## src/rtl/adjust_pkg.sv

```systemverilog
// rtl/adjust_pkg.sv - shared state type and default timing for the time-adjust front end
package adjust_pkg;

    typedef enum logic {ST_RUN, ST_EDIT} state_t;

    localparam int DEF_N_DIGITS         = 6;
    localparam int DEF_DEBOUNCE_CYC     = 250000;
    localparam int DEF_REPEAT_DELAY_CYC = 12500000;
    localparam int DEF_REPEAT_RATE_CYC  = 2500000;
    localparam int DEF_TIMEOUT_SEC      = 30;

endpackage

```

## src/rtl/button_conditioner.sv

```systemverilog
// rtl/button_conditioner.sv - 2-FF sync, hold-count debounce and optional auto-repeat press pulse
module button_conditioner
    import adjust_pkg::*;
#(
    parameter int DEBOUNCE_CYC     = DEF_DEBOUNCE_CYC,
    parameter bit REPEAT_EN        = 1'b0,
    parameter int REPEAT_DELAY_CYC = DEF_REPEAT_DELAY_CYC,
    parameter int REPEAT_RATE_CYC  = DEF_REPEAT_RATE_CYC
) (
    input  logic CLK,
    input  logic RST,
    input  logic btn,
    output logic press
);

    localparam int CNT_MAX = REPEAT_EN ? DEBOUNCE_CYC + REPEAT_DELAY_CYC : DEBOUNCE_CYC;
    localparam int CNT_W   = $clog2(CNT_MAX + 1);
    localparam int RATE_W  = $clog2(REPEAT_RATE_CYC + 1);

    localparam logic [CNT_W-1:0]  CNT_TOP  = CNT_W'(CNT_MAX);
    localparam logic [CNT_W-1:0]  CNT_DEB  = CNT_W'(DEBOUNCE_CYC - 1);
    localparam logic [CNT_W-1:0]  CNT_REP  = CNT_W'(CNT_MAX - 1);
    localparam logic [RATE_W-1:0] RATE_TOP = RATE_W'(REPEAT_RATE_CYC - 1);

    logic              sync1;
    logic              sync2;
    logic [CNT_W-1:0]  cnt;
    logic [RATE_W-1:0] rate_cnt;
    logic              saturated;
    logic              hit;

    assign saturated = (cnt == CNT_TOP);

    // Hold count saturates at the first-repeat point; the rate counter then paces later repeats.
    always_comb begin
        hit = 1'b0;
        if (sync2) begin
            hit = (cnt == CNT_DEB);
            if (REPEAT_EN && ((cnt == CNT_REP) || (saturated && rate_cnt == RATE_TOP)))
                hit = 1'b1;
        end
    end

    always_ff @(posedge CLK or negedge RST) begin
        if (!RST) begin
            sync1    <= 1'b0;
            sync2    <= 1'b0;
            cnt      <= '0;
            rate_cnt <= '0;
            press    <= 1'b0;
        end else begin
            sync1 <= btn;
            sync2 <= sync1;
            press <= hit;
            if (!sync2) begin
                cnt      <= '0;
                rate_cnt <= '0;
            end else if (!saturated) begin
                cnt <= cnt + 1'b1;
            end else if (REPEAT_EN) begin
                rate_cnt <= (rate_cnt == RATE_TOP) ? '0 : rate_cnt + 1'b1;
            end
        end
    end

endmodule

```

## src/rtl/adjust_ctrl.sv

```systemverilog
// rtl/adjust_ctrl.sv - RUN/EDIT mode FSM, one-hot digit selector and idle timeout for time adjust
module adjust_ctrl
    import adjust_pkg::*;
#(
    parameter int N_DIGITS         = DEF_N_DIGITS,
    parameter int DEBOUNCE_CYC     = DEF_DEBOUNCE_CYC,
    parameter int REPEAT_DELAY_CYC = DEF_REPEAT_DELAY_CYC,
    parameter int REPEAT_RATE_CYC  = DEF_REPEAT_RATE_CYC,
    parameter int TIMEOUT_SEC      = DEF_TIMEOUT_SEC
) (
    input  logic                CLK,
    input  logic                RST,
    input  logic                BtnMode,
    input  logic                BtnDigit,
    input  logic                BtnInc,
    input  logic                BtnDec,
    input  logic                Tick1Hz,
    output logic                Editing,
    output logic [N_DIGITS-1:0] Digit,
    output logic                IncPulse,
    output logic                DecPulse,
    output logic                Commit,
    output logic                Cancel
);

    localparam int                IDLE_W    = $clog2(TIMEOUT_SEC + 1);
    localparam logic [IDLE_W-1:0] IDLE_LAST = IDLE_W'(TIMEOUT_SEC - 1);

    logic mode_p;
    logic digit_p;
    logic inc_p;
    logic dec_p;
    logic any_p;
    logic timeout;

    state_t              state;
    state_t              state_d;
    logic [N_DIGITS-1:0] digit_q;
    logic [N_DIGITS-1:0] digit_d;
    logic [IDLE_W-1:0]   idle_q;
    logic [IDLE_W-1:0]   idle_d;
    logic                inc_d;
    logic                dec_d;
    logic                commit_d;
    logic                cancel_d;

    button_conditioner #(
        .DEBOUNCE_CYC(DEBOUNCE_CYC), .REPEAT_EN(1'b0),
        .REPEAT_DELAY_CYC(REPEAT_DELAY_CYC), .REPEAT_RATE_CYC(REPEAT_RATE_CYC)
    ) u_mode (.CLK(CLK), .RST(RST), .btn(BtnMode), .press(mode_p));

    button_conditioner #(
        .DEBOUNCE_CYC(DEBOUNCE_CYC), .REPEAT_EN(1'b0),
        .REPEAT_DELAY_CYC(REPEAT_DELAY_CYC), .REPEAT_RATE_CYC(REPEAT_RATE_CYC)
    ) u_digit (.CLK(CLK), .RST(RST), .btn(BtnDigit), .press(digit_p));

    button_conditioner #(
        .DEBOUNCE_CYC(DEBOUNCE_CYC), .REPEAT_EN(1'b1),
        .REPEAT_DELAY_CYC(REPEAT_DELAY_CYC), .REPEAT_RATE_CYC(REPEAT_RATE_CYC)
    ) u_inc (.CLK(CLK), .RST(RST), .btn(BtnInc), .press(inc_p));

    button_conditioner #(
        .DEBOUNCE_CYC(DEBOUNCE_CYC), .REPEAT_EN(1'b1),
        .REPEAT_DELAY_CYC(REPEAT_DELAY_CYC), .REPEAT_RATE_CYC(REPEAT_RATE_CYC)
    ) u_dec (.CLK(CLK), .RST(RST), .btn(BtnDec), .press(dec_p));

    assign any_p   = mode_p | digit_p | inc_p | dec_p;
    // Any button activity in the same cycle as a tick keeps the edit alive.
    assign timeout = Tick1Hz && !any_p && (idle_q == IDLE_LAST);

    always_ff @(posedge CLK or negedge RST) begin
        if (!RST) begin
            state    <= ST_RUN;
            digit_q  <= N_DIGITS'(1);
            idle_q   <= '0;
            IncPulse <= 1'b0;
            DecPulse <= 1'b0;
            Commit   <= 1'b0;
            Cancel   <= 1'b0;
        end else begin
            state    <= state_d;
            digit_q  <= digit_d;
            idle_q   <= idle_d;
            IncPulse <= inc_d;
            DecPulse <= dec_d;
            Commit   <= commit_d;
            Cancel   <= cancel_d;
        end
    end

    always_comb begin
        state_d = state;
        if (state == ST_RUN) begin
            if (mode_p)
                state_d = ST_EDIT;
        end else begin
            if (mode_p || timeout)
                state_d = ST_RUN;
        end
    end

    always_comb begin
        digit_d  = digit_q;
        idle_d   = idle_q;
        inc_d    = 1'b0;
        dec_d    = 1'b0;
        commit_d = 1'b0;
        cancel_d = 1'b0;
        if (state == ST_RUN) begin
            if (mode_p) begin
                digit_d = N_DIGITS'(1);
                idle_d  = '0;
            end
        end else begin
            // Mode wins over both timeout and digit advance.
            if (mode_p)
                commit_d = 1'b1;
            else begin
                cancel_d = timeout;
                if (digit_p)
                    digit_d = {digit_q[N_DIGITS-2:0], digit_q[N_DIGITS-1]};
            end
            inc_d = inc_p & ~dec_p;
            dec_d = dec_p & ~inc_p;
            if (any_p)
                idle_d = '0;
            else if (Tick1Hz)
                idle_d = idle_q + 1'b1;
        end
    end

    assign Editing = (state == ST_EDIT);
    assign Digit   = digit_q;

endmodule

```

## config.mk

```make
export PLATFORM = asap7
export DESIGN_NAME = adjust_ctrl
export DESIGN_NICKNAME = d
export VERILOG_FILES = /design/src/rtl/adjust_pkg.sv /design/src/rtl/button_conditioner.sv /design/src/rtl/adjust_ctrl.sv
export SDC_FILE = /design/constraint.sdc
export NUM_CORES = 1
export LEC_CHECK = 0
export BUFFER_PORTS_ARGS = -buffer_cell BUFx2_ASAP7_75t_R
export CORE_MARGIN = 1.2
export CORE_UTILIZATION = 45
export CORNER = TC
export DETAILED_ROUTE_END_ITERATION = 7
export PLACE_DENSITY = 0.65
export SYNTH_ARGS = -nofsm -noshare
export SYNTH_HDL_FRONTEND = slang
export SYNTH_SLANG_ARGS = --single-unit
export TNS_END_PERCENT = 50
```

## constraint.sdc

```tcl
# times in ps, capacitances in fF
create_clock -name CLK -period 750 [get_ports CLK]
set_input_delay 75 -clock CLK [delete_from_list [all_inputs] [get_ports CLK]]
set_output_delay 75 -clock CLK [all_outputs]
set_load 2 [all_outputs]
```

==> flow_metrics.py, run 1 <==
metrics = {
    "sta": {
        "finalHoldWorstSlack_ps": 1.29,
        "setup_tns_ps": 0,
        "setup_violations": 0,
        "final-hold-violation-count": 0,
        "max-slew-margin-rel_pct": 26.6,
        "max_freq_mhz": 2410,
        "final.min_clock_period_ps": 415,
        "period_share_pct": 55.4,
        "worst_slew_pin_slew_ps": 235,
        "drv_slew": 0,
        "rsz0062_at_grt": "false",
        "finClkSkew_ps": 6.49,
    },
    "job": {
        "drv_cap": 0,
    },
    "clocking": {
        "cts_resized": 0,
        "cts_buffers": 17,
        "path_clk_slew_ps": 17,
        "cts_tree": "built",
        "cts.sinks": 156,
        "clk_path_buf_depth": 2,
        "h-tree-depth": 4,
        "clk_latency_ps": 85,
        "cts_root_buffer": "BUFx4",
    },
    "detailed_routing": {
        "routed_wirelength_microns": 1850,
        "vias": 7603,
        "ant_nets": 0,
        "dr.pass1.iters": 3,
        "drt_iter0_drc": 196,
        "drc": 0,
        "wire_per_inst_microns": 1.71,
        "vias_per_cell": 7.02,
    },
    "setup_path": {
        "start_kind": "flop",
        "cp-end-kind": "flop",
        "worst-path-buf-inv": 0,
        "crit_chain": "AND5x1 > AND5x1 > AND5x1 > NOR2x1 > OR2x2 > OA211x2",
        "max_stage_delay_ps": 80,
        "crit_type": "reg2reg",
        "worstPathRequired_ps": 826,
        "worstPathMaxFanout": 15,
        "path_delay_family": "simple AND/OR/NAND/NOR gates",
        "cpMostUsedCell": "AND5x1",
        "timing.rr.start": "u_dec.cnt[13]",
        "cpMaxStageDelayCell": "NOR2x1",
        "regToRegSetupSlack_ps": 335,
        "rr_endpoint": "u_dec.rate_cnt[5]",
        "arrival_ps": 492,
        "rr_worst_depth": 6,
    },
    "synthesis": {
        "async_flop_share_pct": 100,
        "avgSynthCellArea_sq_um": 0.150,
        "syn_inst": 777,
        "synth_area_leaders": "DFFASRHQNx1 (51%), AND3x1 (6.3%), OR3x1 (4.3%)",
        "synth_seq_area_share_pct": 50.9,
        "yosys_warnings": 1,
        "yosysUniqueCellTypes": 25,
        "synth.largest_area_cell": "DFFASRHQNx1",
        "synth_top_area_share_pct": 50.9,
        "synth_top_flop_cell": "DFFASRHQNx1",
        "synth_seq_cells": 156,
        "synth_area_sq_um": 116,
    },
    "power_and_ir_drop": {
        "power_density_nw_per_um2": 2830,
        "p_sw_share_pct": 30.6,
        "p_switching_mw": 0.114,
        "combinationalPowerShare_pct": 5.6,
        "p_total_mw": 0.372,
        "p_seq_share_pct": 38.7,
        "power.leakage_nw": 91.4,
        "ir_drop_mv": 2.09,
        "p_int_mw": 0.258,
        "clkPwrFrac_pct": 55.7,
    },
    "die": {
        "core-area_sq_um": 250,
        "die_h_microns": 18.5,
        "io_pins": 18,
        "die_w_microns": 18.5,
        "start_util_pct": 46.4,
        "fp.dieArea_sq_um": 341,
        "num_rows": 58,
    },
    "finish": {
        "syn_to_final_growth_pct": 13.1,
        "num_antenna_cells": 0,
        "drive_above_1_share_pct": 20.4,
        "n_fill_cell": 1337,
        "nNetsFinal": 961,
    },
    "global_route": {
        "grt_max_degree": 66,
        "grt_pass1_wl_microns": 3130,
        "grt_pass1_vias": 6795,
        "grt_overflow": 0,
        "grtUsageTotal_pct": 6.75,
    },
    "place": {
        "place.gp.congestion": 0.542,
        "portBuffers": 17,
        "hpwl_microns": 1270,
    },
    "worst_hold_path": {
        "hold_path_class": "in2async",
    },
    "run_status": {
        "outcome": "finished, final reports clean",
    },
}
power groups by stage:
stage | clock (mW) | combinational [mW] | sequential, mW
finish | 0.207 | 0.0209 | 0.144
global route | 0.217 | 0.0227 | 0.144
CTS | 0.210 | 0.0209 | 0.144
detailed placement | 0 | 0.0205 | 0.147
global placement | 0 | 0.0205 | 0.147
floorplan | 0 | 0.0146 | 0.146
logic make-up (layout without fill, tap and decap cells):
| group | after synthesis | after routing | share of synthesized area, % |
|---|---|---|---|
| compound gates | 82 | 82 | 7.74 |
| xor+xnor | 43 | 43 | 5.93 |
| buf+inv | 106 | 141 | 4.54 |
| flops | 156 | 156 | 50.9 |
| other cells | 1 | 156 | 0.0376 |
| simple gates | 389 | 389 | 30.9 |
placed cells by master, fill, tap and decap left out:
master	instances
OR5x1	13
INVx5	1
XOR2x2	20
OR4x1	30
NOR3x1	1
AND3x2	1
OR3x1	57
OR2x2	27
BUFx2	23
AO32x1	4
NAND2x1	47
BUFx4	2
OAI21x1	33
AND5x1	19
DFFASRHQNx1	156
AOI21x1	13
INVx3	7
AND4x1	29
INVx4	2
AO21x1	12
BUFx3	4
INVx1	84
OA211x2	3
AND2x2	50
OA21x2	16
XNOR2x2	23
NOR2x1	31
AND3x1	84
BUFx10	17
BUFx8	1
AO22x1	1
TIEHIx1	156
sequential cells by signal, indices dropped and copies added (netlist names), 5 cells and up:
| signal | count |
|---|---|
| idle_q | 5 |
| Digit | 6 |
| u_mode.cnt | 18 |
| u_dec.cnt | 24 |
| u_dec.rate_cnt | 22 |
| u_digit.cnt | 18 |
| u_inc.cnt | 24 |
| u_inc.rate_cnt | 22 |
worst max-delay path by stage:
| stage | start | end | slack (ps) | cells after the start |
|---|---|---|---|---|
| after detailed placement | u_inc.cnt[0] | u_inc.rate_cnt[20] | 340 | 6 |
| after CTS | u_dec.cnt[18] | u_dec.rate_cnt[5] | 339 | 6 |
| final | u_dec.cnt[13] | u_dec.rate_cnt[5] | 335 | 6 |
| after global routing | u_dec.cnt[13] | u_dec.rate_cnt[5] | 321 | 6 |
| after floorplan | u_mode.cnt[1] | u_mode.cnt[17] | 374 | 6 |
| after global placement | u_inc.cnt[0] | u_inc.rate_cnt[20] | 346 | 6 |
cell usage after synthesis (3+ instances only):
master / count
AND2x2: 50
AND3x1: 84
AND4x1: 29
AND5x1: 19
AO21x1: 12
AO32x1: 4
AOI21x1: 13
BUFx2: 22
DFFASRHQNx1: 156
INVx1: 84
NAND2x1: 47
NOR2x1: 31
OA211x2: 3
OA21x2: 16
OAI21x1: 33
OR2x2: 27
OR3x1: 57
OR4x1: 30
OR5x1: 13
XNOR2x2: 23
XOR2x2: 20
layer usage:
layer	global-route usage, %	up-vias	wire length [microns]
M3	13.1	285	904
M1	-	2884	-
M2	16.9	4410	807
M7	0	-	0
M4	1.67	24	113
M6	0	0	0
M5	1.55	0	22
per-stage QoR:
step                      setup WS [ps]  area [sq um]  utilization, %  std cells
after floorplan                     374           123               -        932
after global placement              346           126            50.5       1047
after detailed placement            340           126            50.5       1047
after CTS                           339           131            52.5       1083
after global routing                321           131            52.5       1083
final                               335           131            52.5       1083
repair_timing:
action,4_1_cts,5_1_grt
hold endpoints to repair,4,0
hold buffers,4,0
setup buffers,0,0
final cells by class:
cell class	count	area [sq um]	share of cell area [%]
multi-input combinational	514	51.8	39.4
tie	156	6.82	5.19
clock inverter	10	0.787	0.599
inverter	84	3.67	2.79
tap	116	3.38	2.57
timing repair buffer	25	1.91	1.45
clock buffer	22	3.97	3.02
sequential	156	59.1	45.0
Note: power is estimated with default switching activity, not from simulation.
==> run 2: changes to the inputs <==
--- a/config.mk
+++ b/config.mk
@@ -10,7 +10,7 @@
 export CORE_UTILIZATION = 45
 export CORNER = TC
 export DETAILED_ROUTE_END_ITERATION = 7
-export PLACE_DENSITY = 0.65
+export PLACE_DENSITY = 0.67
 export SYNTH_ARGS = -nofsm -noshare
 export SYNTH_HDL_FRONTEND = slang
 export SYNTH_SLANG_ARGS = --single-unit
==> constraint.sdc (replaced) <==
# times in ps, capacitances in fF
create_clock -name CLK -period 370 [get_ports CLK]
set_input_delay 37 -clock CLK [delete_from_list [all_inputs] [get_ports CLK]]
set_output_delay 37 -clock CLK [all_outputs]
set_load 2 [all_outputs]
==> run 2 against run 1 <==
Against the previous run: first-iteration DRC count is 13% lower; worst hold slack gained 5.5 ps; register-to-register slack lost 310 ps; sequential share of layout area down 1.7 points; sequential power is 100% higher; largest power group unchanged.
==> flow_metrics.py, run 2 (synthesized netlist as in run 1, its figures left out) <==
metrics = {
    "power_and_ir_drop": {
        "power.leakage_nw": 100,
        "p_int_mw": 0.563,
        "power_density_nw_per_um2": 5820,
        "p_total_mw": 0.795,
        "clkPwrFrac_pct": 57.0,
        "p_switching_mw": 0.232,
        "combinationalPowerShare_pct": 6.8,
        "ir_drop_mv": 3.50,
        "p_seq_share_pct": 36.2,
        "p_sw_share_pct": 29.2,
    },
    "run_status": {
        "outcome": "finished, final reports clean",
    },
    "worst_hold_path": {
        "hold_path_class": "in2reg",
    },
    "clocking": {
        "clk_path_buf_depth": 2,
        "path_clk_slew_ps": 16,
        "cts_buffers": 17,
        "cts_root_buffer": "BUFx4",
        "clk_latency_ps": 88,
        "cts.sinks": 156,
        "cts_tree": "built",
        "h-tree-depth": 4,
        "cts_setup_buffers": 0,
    },
    "setup_path": {
        "worstPathRequired_ps": 435,
        "worstPathMaxFanout": 6,
        "start_kind": "flop",
        "arrival_ps": 414,
        "crit_chain": "OR5x1 > OR4x1 > OR3x1 > OR3x1 > XNOR2x2 > AND2x2",
        "crit_type": "reg2reg",
        "cpMaxStageDelayCell": "OR5x1",
        "max_stage_delay_ps": 64,
        "cpMostUsedCell": "OR3x1",
        "cp-end-kind": "flop",
    },
    "detailed_routing": {
        "wl_m4_microns": 125,
        "routed_wirelength_microns": 1900,
        "ant_nets": 0,
        "wl_m3_microns": 959,
        "wl_m2_microns": 800,
        "wire_per_inst_microns": 1.67,
        "drt_iter0_drc": 171,
        "drc": 0,
        "dr.pass1.iters": 4,
        "vias": 7659,
        "vias_per_cell": 6.74,
    },
    "global_route": {
        "top_usage_layer": "M2",
        "grt_overflow": 0,
        "m4_usage_pct": 1.80,
        "grt_pass1_vias": 7030,
        "grt_pass1_wl_microns": 3190,
        "grt.m3_usage_pct": 13.9,
        "grt_use_m2_pct": 16.9,
        "grt_max_degree": 46,
        "grtUsageTotal_pct": 6.90,
    },
    "sta": {
        "max-slew-margin-rel_pct": 58.7,
        "setup_violations": 0,
        "finClkSkew_ps": 10.3,
        "final-hold-violation-count": 0,
        "rsz0062_at_grt": "false",
        "period_share_pct": 94.2,
        "worst_slew_pin_slew_ps": 132,
        "final.min_clock_period_ps": 348,
        "finalHoldWorstSlack_ps": 6.80,
        "drv_slew": 0,
        "max_freq_mhz": 2870,
    },
    "place": {
        "portBuffers": 17,
        "place.gp.congestion": 0.536,
        "hpwl_microns": 1320,
        "place_inst": 1085,
    },
    "finish": {
        "fin_cells": 1137,
        "nNetsFinal": 1015,
        "finish.utilization_pct": 54.6,
        "drive_above_1_share_pct": 24.6,
        "largestRegisters": "u_dec.cnt: 24 flops, u_inc.cnt: 24 flops",
        "n_fill_cell": 1317,
        "num_antenna_cells": 0,
        "syn_to_final_growth_pct": 17.6,
        "final_cell_mix": "DFFASRHQNx1 (156), TIEHIx1 (156), INVx1 (84), AND3x1 (84), OR3x1 (57)",
    },
    "die": {
        "core-area_sq_um": 250,
        "io_pins": 18,
        "start_util_pct": 46.4,
        "die_h_microns": 18.5,
        "fp.dieArea_sq_um": 341,
        "die_w_microns": 18.5,
        "num_rows": 58,
    },
    "job": {
        "drv_cap": 0,
    },
}
==> run 2: final cells by class <==
type                       count  area [sq um]  share of cell area, %
sequential                   156          59.1                   43.3
multi-input combinational    514          51.8                   37.9
tie                          156          6.82                   4.99
timing repair buffer          79          6.63                   4.85
clock buffer                  25          4.62                   3.38
inverter                      84          3.67                   2.69
tap                          116          3.38                   2.47
clock inverter                 7         0.627                  0.459
==> run 2: power groups by stage <==
stage	clock, mW	sequential (mW)	combinational (mW)
6_report	0.453	0.288	0.0540
5_1_grt	0.475	0.288	0.0579
4_1_cts	0.461	0.288	0.0534
3_5_place_dp	0	0.295	0.0502
3_3_place_gp	0	0.295	0.0503
2_1_floorplan	0	0.297	0.0295
==> run 2: worst max-delay path, delay by kind of cell, from the launching register on <==
| kind | cells | cell delay, ps |
|---|---|---|
| XOR/XNOR | 1 | 33 |
| flip-flops | 1 | 61 |
| AND/OR/NAND/NOR | 5 | 234 |
==> run 2: metal layers <==
layer / share of wire (%) / vias to the layer above
M5: 0.95 / 0
M7: 0 / -
M6: 0 / 0
M1: - / 2992
M3: 50 / 286
M4: 6.6 / 15
M2: 42 / 4366
==> run 2: through the flow <==
step / setup slack (ps) / TNS (ps) / instance area [sq um]
floorplan: -1.39 / -1.39 / 123
global placement: 31.6 / 0 / 130
detailed placement: 28.2 / 0 / 130
CTS: 22.6 / 0 / 136
global route: 13.5 / 0 / 137
finish: 21.6 / 0 / 137
==> run 2: worst paths after layout <==
path	end	startpoint	slack [ps]	cells past startpoint
min reg2reg	u_inc.sync2	u_inc.sync1	40	1
min in group asynchronous	u_dec.cnt[18]	RST	11	4
max in group asynchronous	u_dec.rate_cnt[5]	RST	249	5
max reg2reg	u_dec.cnt[22]	u_dec.cnt[4]	22	6
min	u_dec.sync1	BtnDec	7	4
max	u_dec.cnt[22]	u_dec.cnt[4]	22	6
==> run 2: repair_timing <==
item,4_1_cts,5_1_grt
endpoints found under the hold margin,57,3
gates resized for setup,0,0
hold buffers,17,3
==> run 3: changes to the inputs <==
--- a/config.mk
+++ b/config.mk
@@ -13,5 +13,7 @@
 export PLACE_DENSITY = 0.67
 export SYNTH_ARGS = -nofsm -noshare
 export SYNTH_HDL_FRONTEND = slang
+export SYNTH_HIERARCHICAL = 1
+export SYNTH_MINIMUM_KEEP_SIZE = 0
 export SYNTH_SLANG_ARGS = --single-unit
 export TNS_END_PERCENT = 50
==> run 3 against run 2 <==
Against the previous run: design area increased by 0.12%; critical path type unchanged; setup slack better by 6.4 ps; non-clock buffer count decreased by 16; die area increased by 1.8%; final cell count is 1.9% lower; register-to-register slack improved by 6 ps; clock skew decreased by 2.3 ps; critical endpoint is now u_inc/cnt[16].
==> flow_metrics.py, run 3 <==
metrics = {
    "clocking": {
        "cts_tree": "built",
        "cts_setup_buffers": 0,
        "clk_latency_ps": 88,
        "clk_path_buf_depth": 2,
        "cts_resized": 0,
        "path_clk_slew_ps": 16,
        "ctsHoldBuffers": 22,
        "h-tree-depth": 4,
        "cts.sinks": 156,
        "cts_root_buffer": "BUFx4",
        "cts_buffers": 17,
    },
    "die": {
        "start_util_pct": 46.1,
        "die_h_microns": 18.6,
        "core-area_sq_um": 257,
        "io_pins": 18,
        "die_w_microns": 18.6,
        "num_rows": 59,
        "fp.dieArea_sq_um": 347,
    },
    "place": {
        "preCtsSetupSlack_ps": 35.5,
        "place.gp.congestion": 0.546,
        "place_inst": 1062,
        "hpwl_microns": 1320,
        "portBuffers": 17,
    },
    "synthesis": {
        "synth_seq_area_share_pct": 49.9,
        "syn_inst": 779,
        "yosysMostFrequentCell": "DFFASRHQNx1",
        "synth_top_area_share_pct": 49.9,
        "ys_top_cells_by_count": "DFFASRHQNx1 (156), AND3x1 (73), OR3x1 (71)",
        "yosysUniqueCellTypes": 35,
        "synth_seq_cells": 156,
        "async_flop_share_pct": 100,
        "yosys_warnings": 36,
        "synth.largest_area_cell": "DFFASRHQNx1",
        "synth_top_flop_cell": "DFFASRHQNx1",
        "synth_area_leaders": "DFFASRHQNx1 (50%), AND3x1 (5.4%), OR3x1 (5.2%)",
        "synth_area_sq_um": 119,
        "avgSynthCellArea_sq_um": 0.152,
    },
    "detailed_routing": {
        "vias": 7762,
        "drt_iter0_drc": 256,
        "routed_wirelength_microns": 1940,
        "ant_nets": 0,
        "vias_per_cell": 6.96,
        "dr.pass1.iters": 4,
        "drc": 0,
        "wire_per_inst_microns": 1.74,
    },
    "sta": {
        "worst_slew_pin_slew_ps": 222,
        "drv_slew": 0,
        "setup_tns_ps": 0,
        "max-slew-margin-rel_pct": 30.7,
        "finClkSkew_ps": 7.99,
        "setup_violations": 0,
        "rsz0062_at_grt": "false",
        "period_share_pct": 92.4,
        "final-hold-violation-count": 0,
        "fin_ws_ps": 28.0,
        "final.min_clock_period_ps": 342,
        "max_freq_mhz": 2920,
    },
    "finish": {
        "nNetsFinal": 992,
        "drive_above_1_share_pct": 23.9,
        "final_cell_mix": "DFFASRHQNx1 (156), TIEHIx1 (156), AND3x1 (73)",
        "syn_to_final_growth_pct": 15.4,
        "largestRegisters": "u_dec/cnt: 24 flops, u_inc/cnt: 24 flops",
        "num_antenna_cells": 0,
        "fin_cells": 1115,
        "finish.utilization_pct": 53.2,
    },
    "setup_path": {
        "regToRegSetupSlack_ps": 28,
        "path_delay_family": "simple AND/OR/NAND/NOR gates",
        "cpMaxStageDelayCell": "OR4x1",
        "crit_chain": "OR5x1 > OR3x2 > OR4x1 > OR2x2 > XOR2x2 > AND2x2",
        "rr_worst_depth": 6,
        "crit_type": "reg2reg",
        "worst-path-buf-inv": 0,
        "cp-end-kind": "flop",
        "worstPathMaxFanout": 8,
        "max_stage_delay_ps": 65,
        "worstPathRequired_ps": 435,
        "path_depth": 6,
        "start_kind": "flop",
        "arrival_ps": 407,
    },
    "power_and_ir_drop": {
        "p_sw_share_pct": 31.6,
        "clkPwrFrac_pct": 56.3,
        "p_switching_mw": 0.247,
        "p_seq_share_pct": 37.0,
        "power.leakage_nw": 96.9,
        "ir_drop_mv": 2.97,
        "combinationalPowerShare_pct": 6.7,
        "p_int_mw": 0.533,
        "p_total_mw": 0.780,
        "power_density_nw_per_um2": 5700,
    },
    "job": {
        "drv_cap": 0,
    },
    "global_route": {
        "grt_overflow": 0,
        "grt_pass1_vias": 7112,
        "grt_pass1_wl_microns": 3300,
        "grtUsageTotal_pct": 7.05,
        "grt_max_degree": 64,
    },
    "run_status": {
        "outcome": "finished, final reports clean",
    },
    "worst_hold_path": {
        "min_path_cells": 4,
        "hold_path_class": "in2reg",
    },
}
run 3: power groups by stage:
stage	registers [mW]	clock network, mW	logic (mW)
floorplan	0.297	0	0.0303
global placement	0.296	0	0.0474
detailed placement	0.296	0	0.0476
CTS	0.289	0.445	0.0519
global route	0.289	0.460	0.0560
finish	0.289	0.439	0.0520
run 3: cell type report:
type / count / area (sq um)
clock inverters: 11 / 1.43
multi-input cells: 520 / 53.8
clock buffers: 20 / 3.92
repair buffers: 63 / 5.15
tie cells: 156 / 6.82
inverters: 71 / 3.12
fillers: 1333 / 120
flip-flops and latches: 156 / 59.1
well taps: 118 / 3.44
run 3: layer usage:
layer  track usage (%)  routed length, microns
M2                17.1                     826
M5                1.80                      28
M3                14.1                     982
M6                   0                       0
M7                   0                       0
M4                1.52                     104
run 3: worst paths after layout:
kind | start | end
worst min register to register | u_dec/sync1 | u_dec/sync2
max in group asynchronous | RST | u_dec/cnt[10]
worst max-delay path | u_inc/cnt[4] | u_inc/cnt[16]
worst max register to register | u_inc/cnt[4] | u_inc/cnt[16]
min in group asynchronous | RST | u_inc/cnt[19]
worst min-delay path | Tick1Hz | Cancel
run 3: through the flow:
stage | hold WS, ps | cell area, sq um
global route | 3.71 | 137
finish | 7.60 | 137
detailed placement | 42.5 | 130
global placement | 42.4 | 130
CTS | 4.39 | 137
floorplan | 10.3 | 125
run 3: logic make-up after synthesis:
kind of cell    Yosys count  share of synthesized area, %
other cells               5                         0.184
compound gates          108                          10.6
buf+inv                  98                          4.57
simple gates            374                          29.7
flops                   156                          49.9
xor+xnor                 38                          5.16
run 3: worst register-to-register path, stage by stage, from the launching register on:
cell,delay (ps)
DFFASRHQNx1,61
OR5x1,55
OR3x2,47
OR4x1,65
OR2x2,40
XOR2x2,35
AND2x2,19
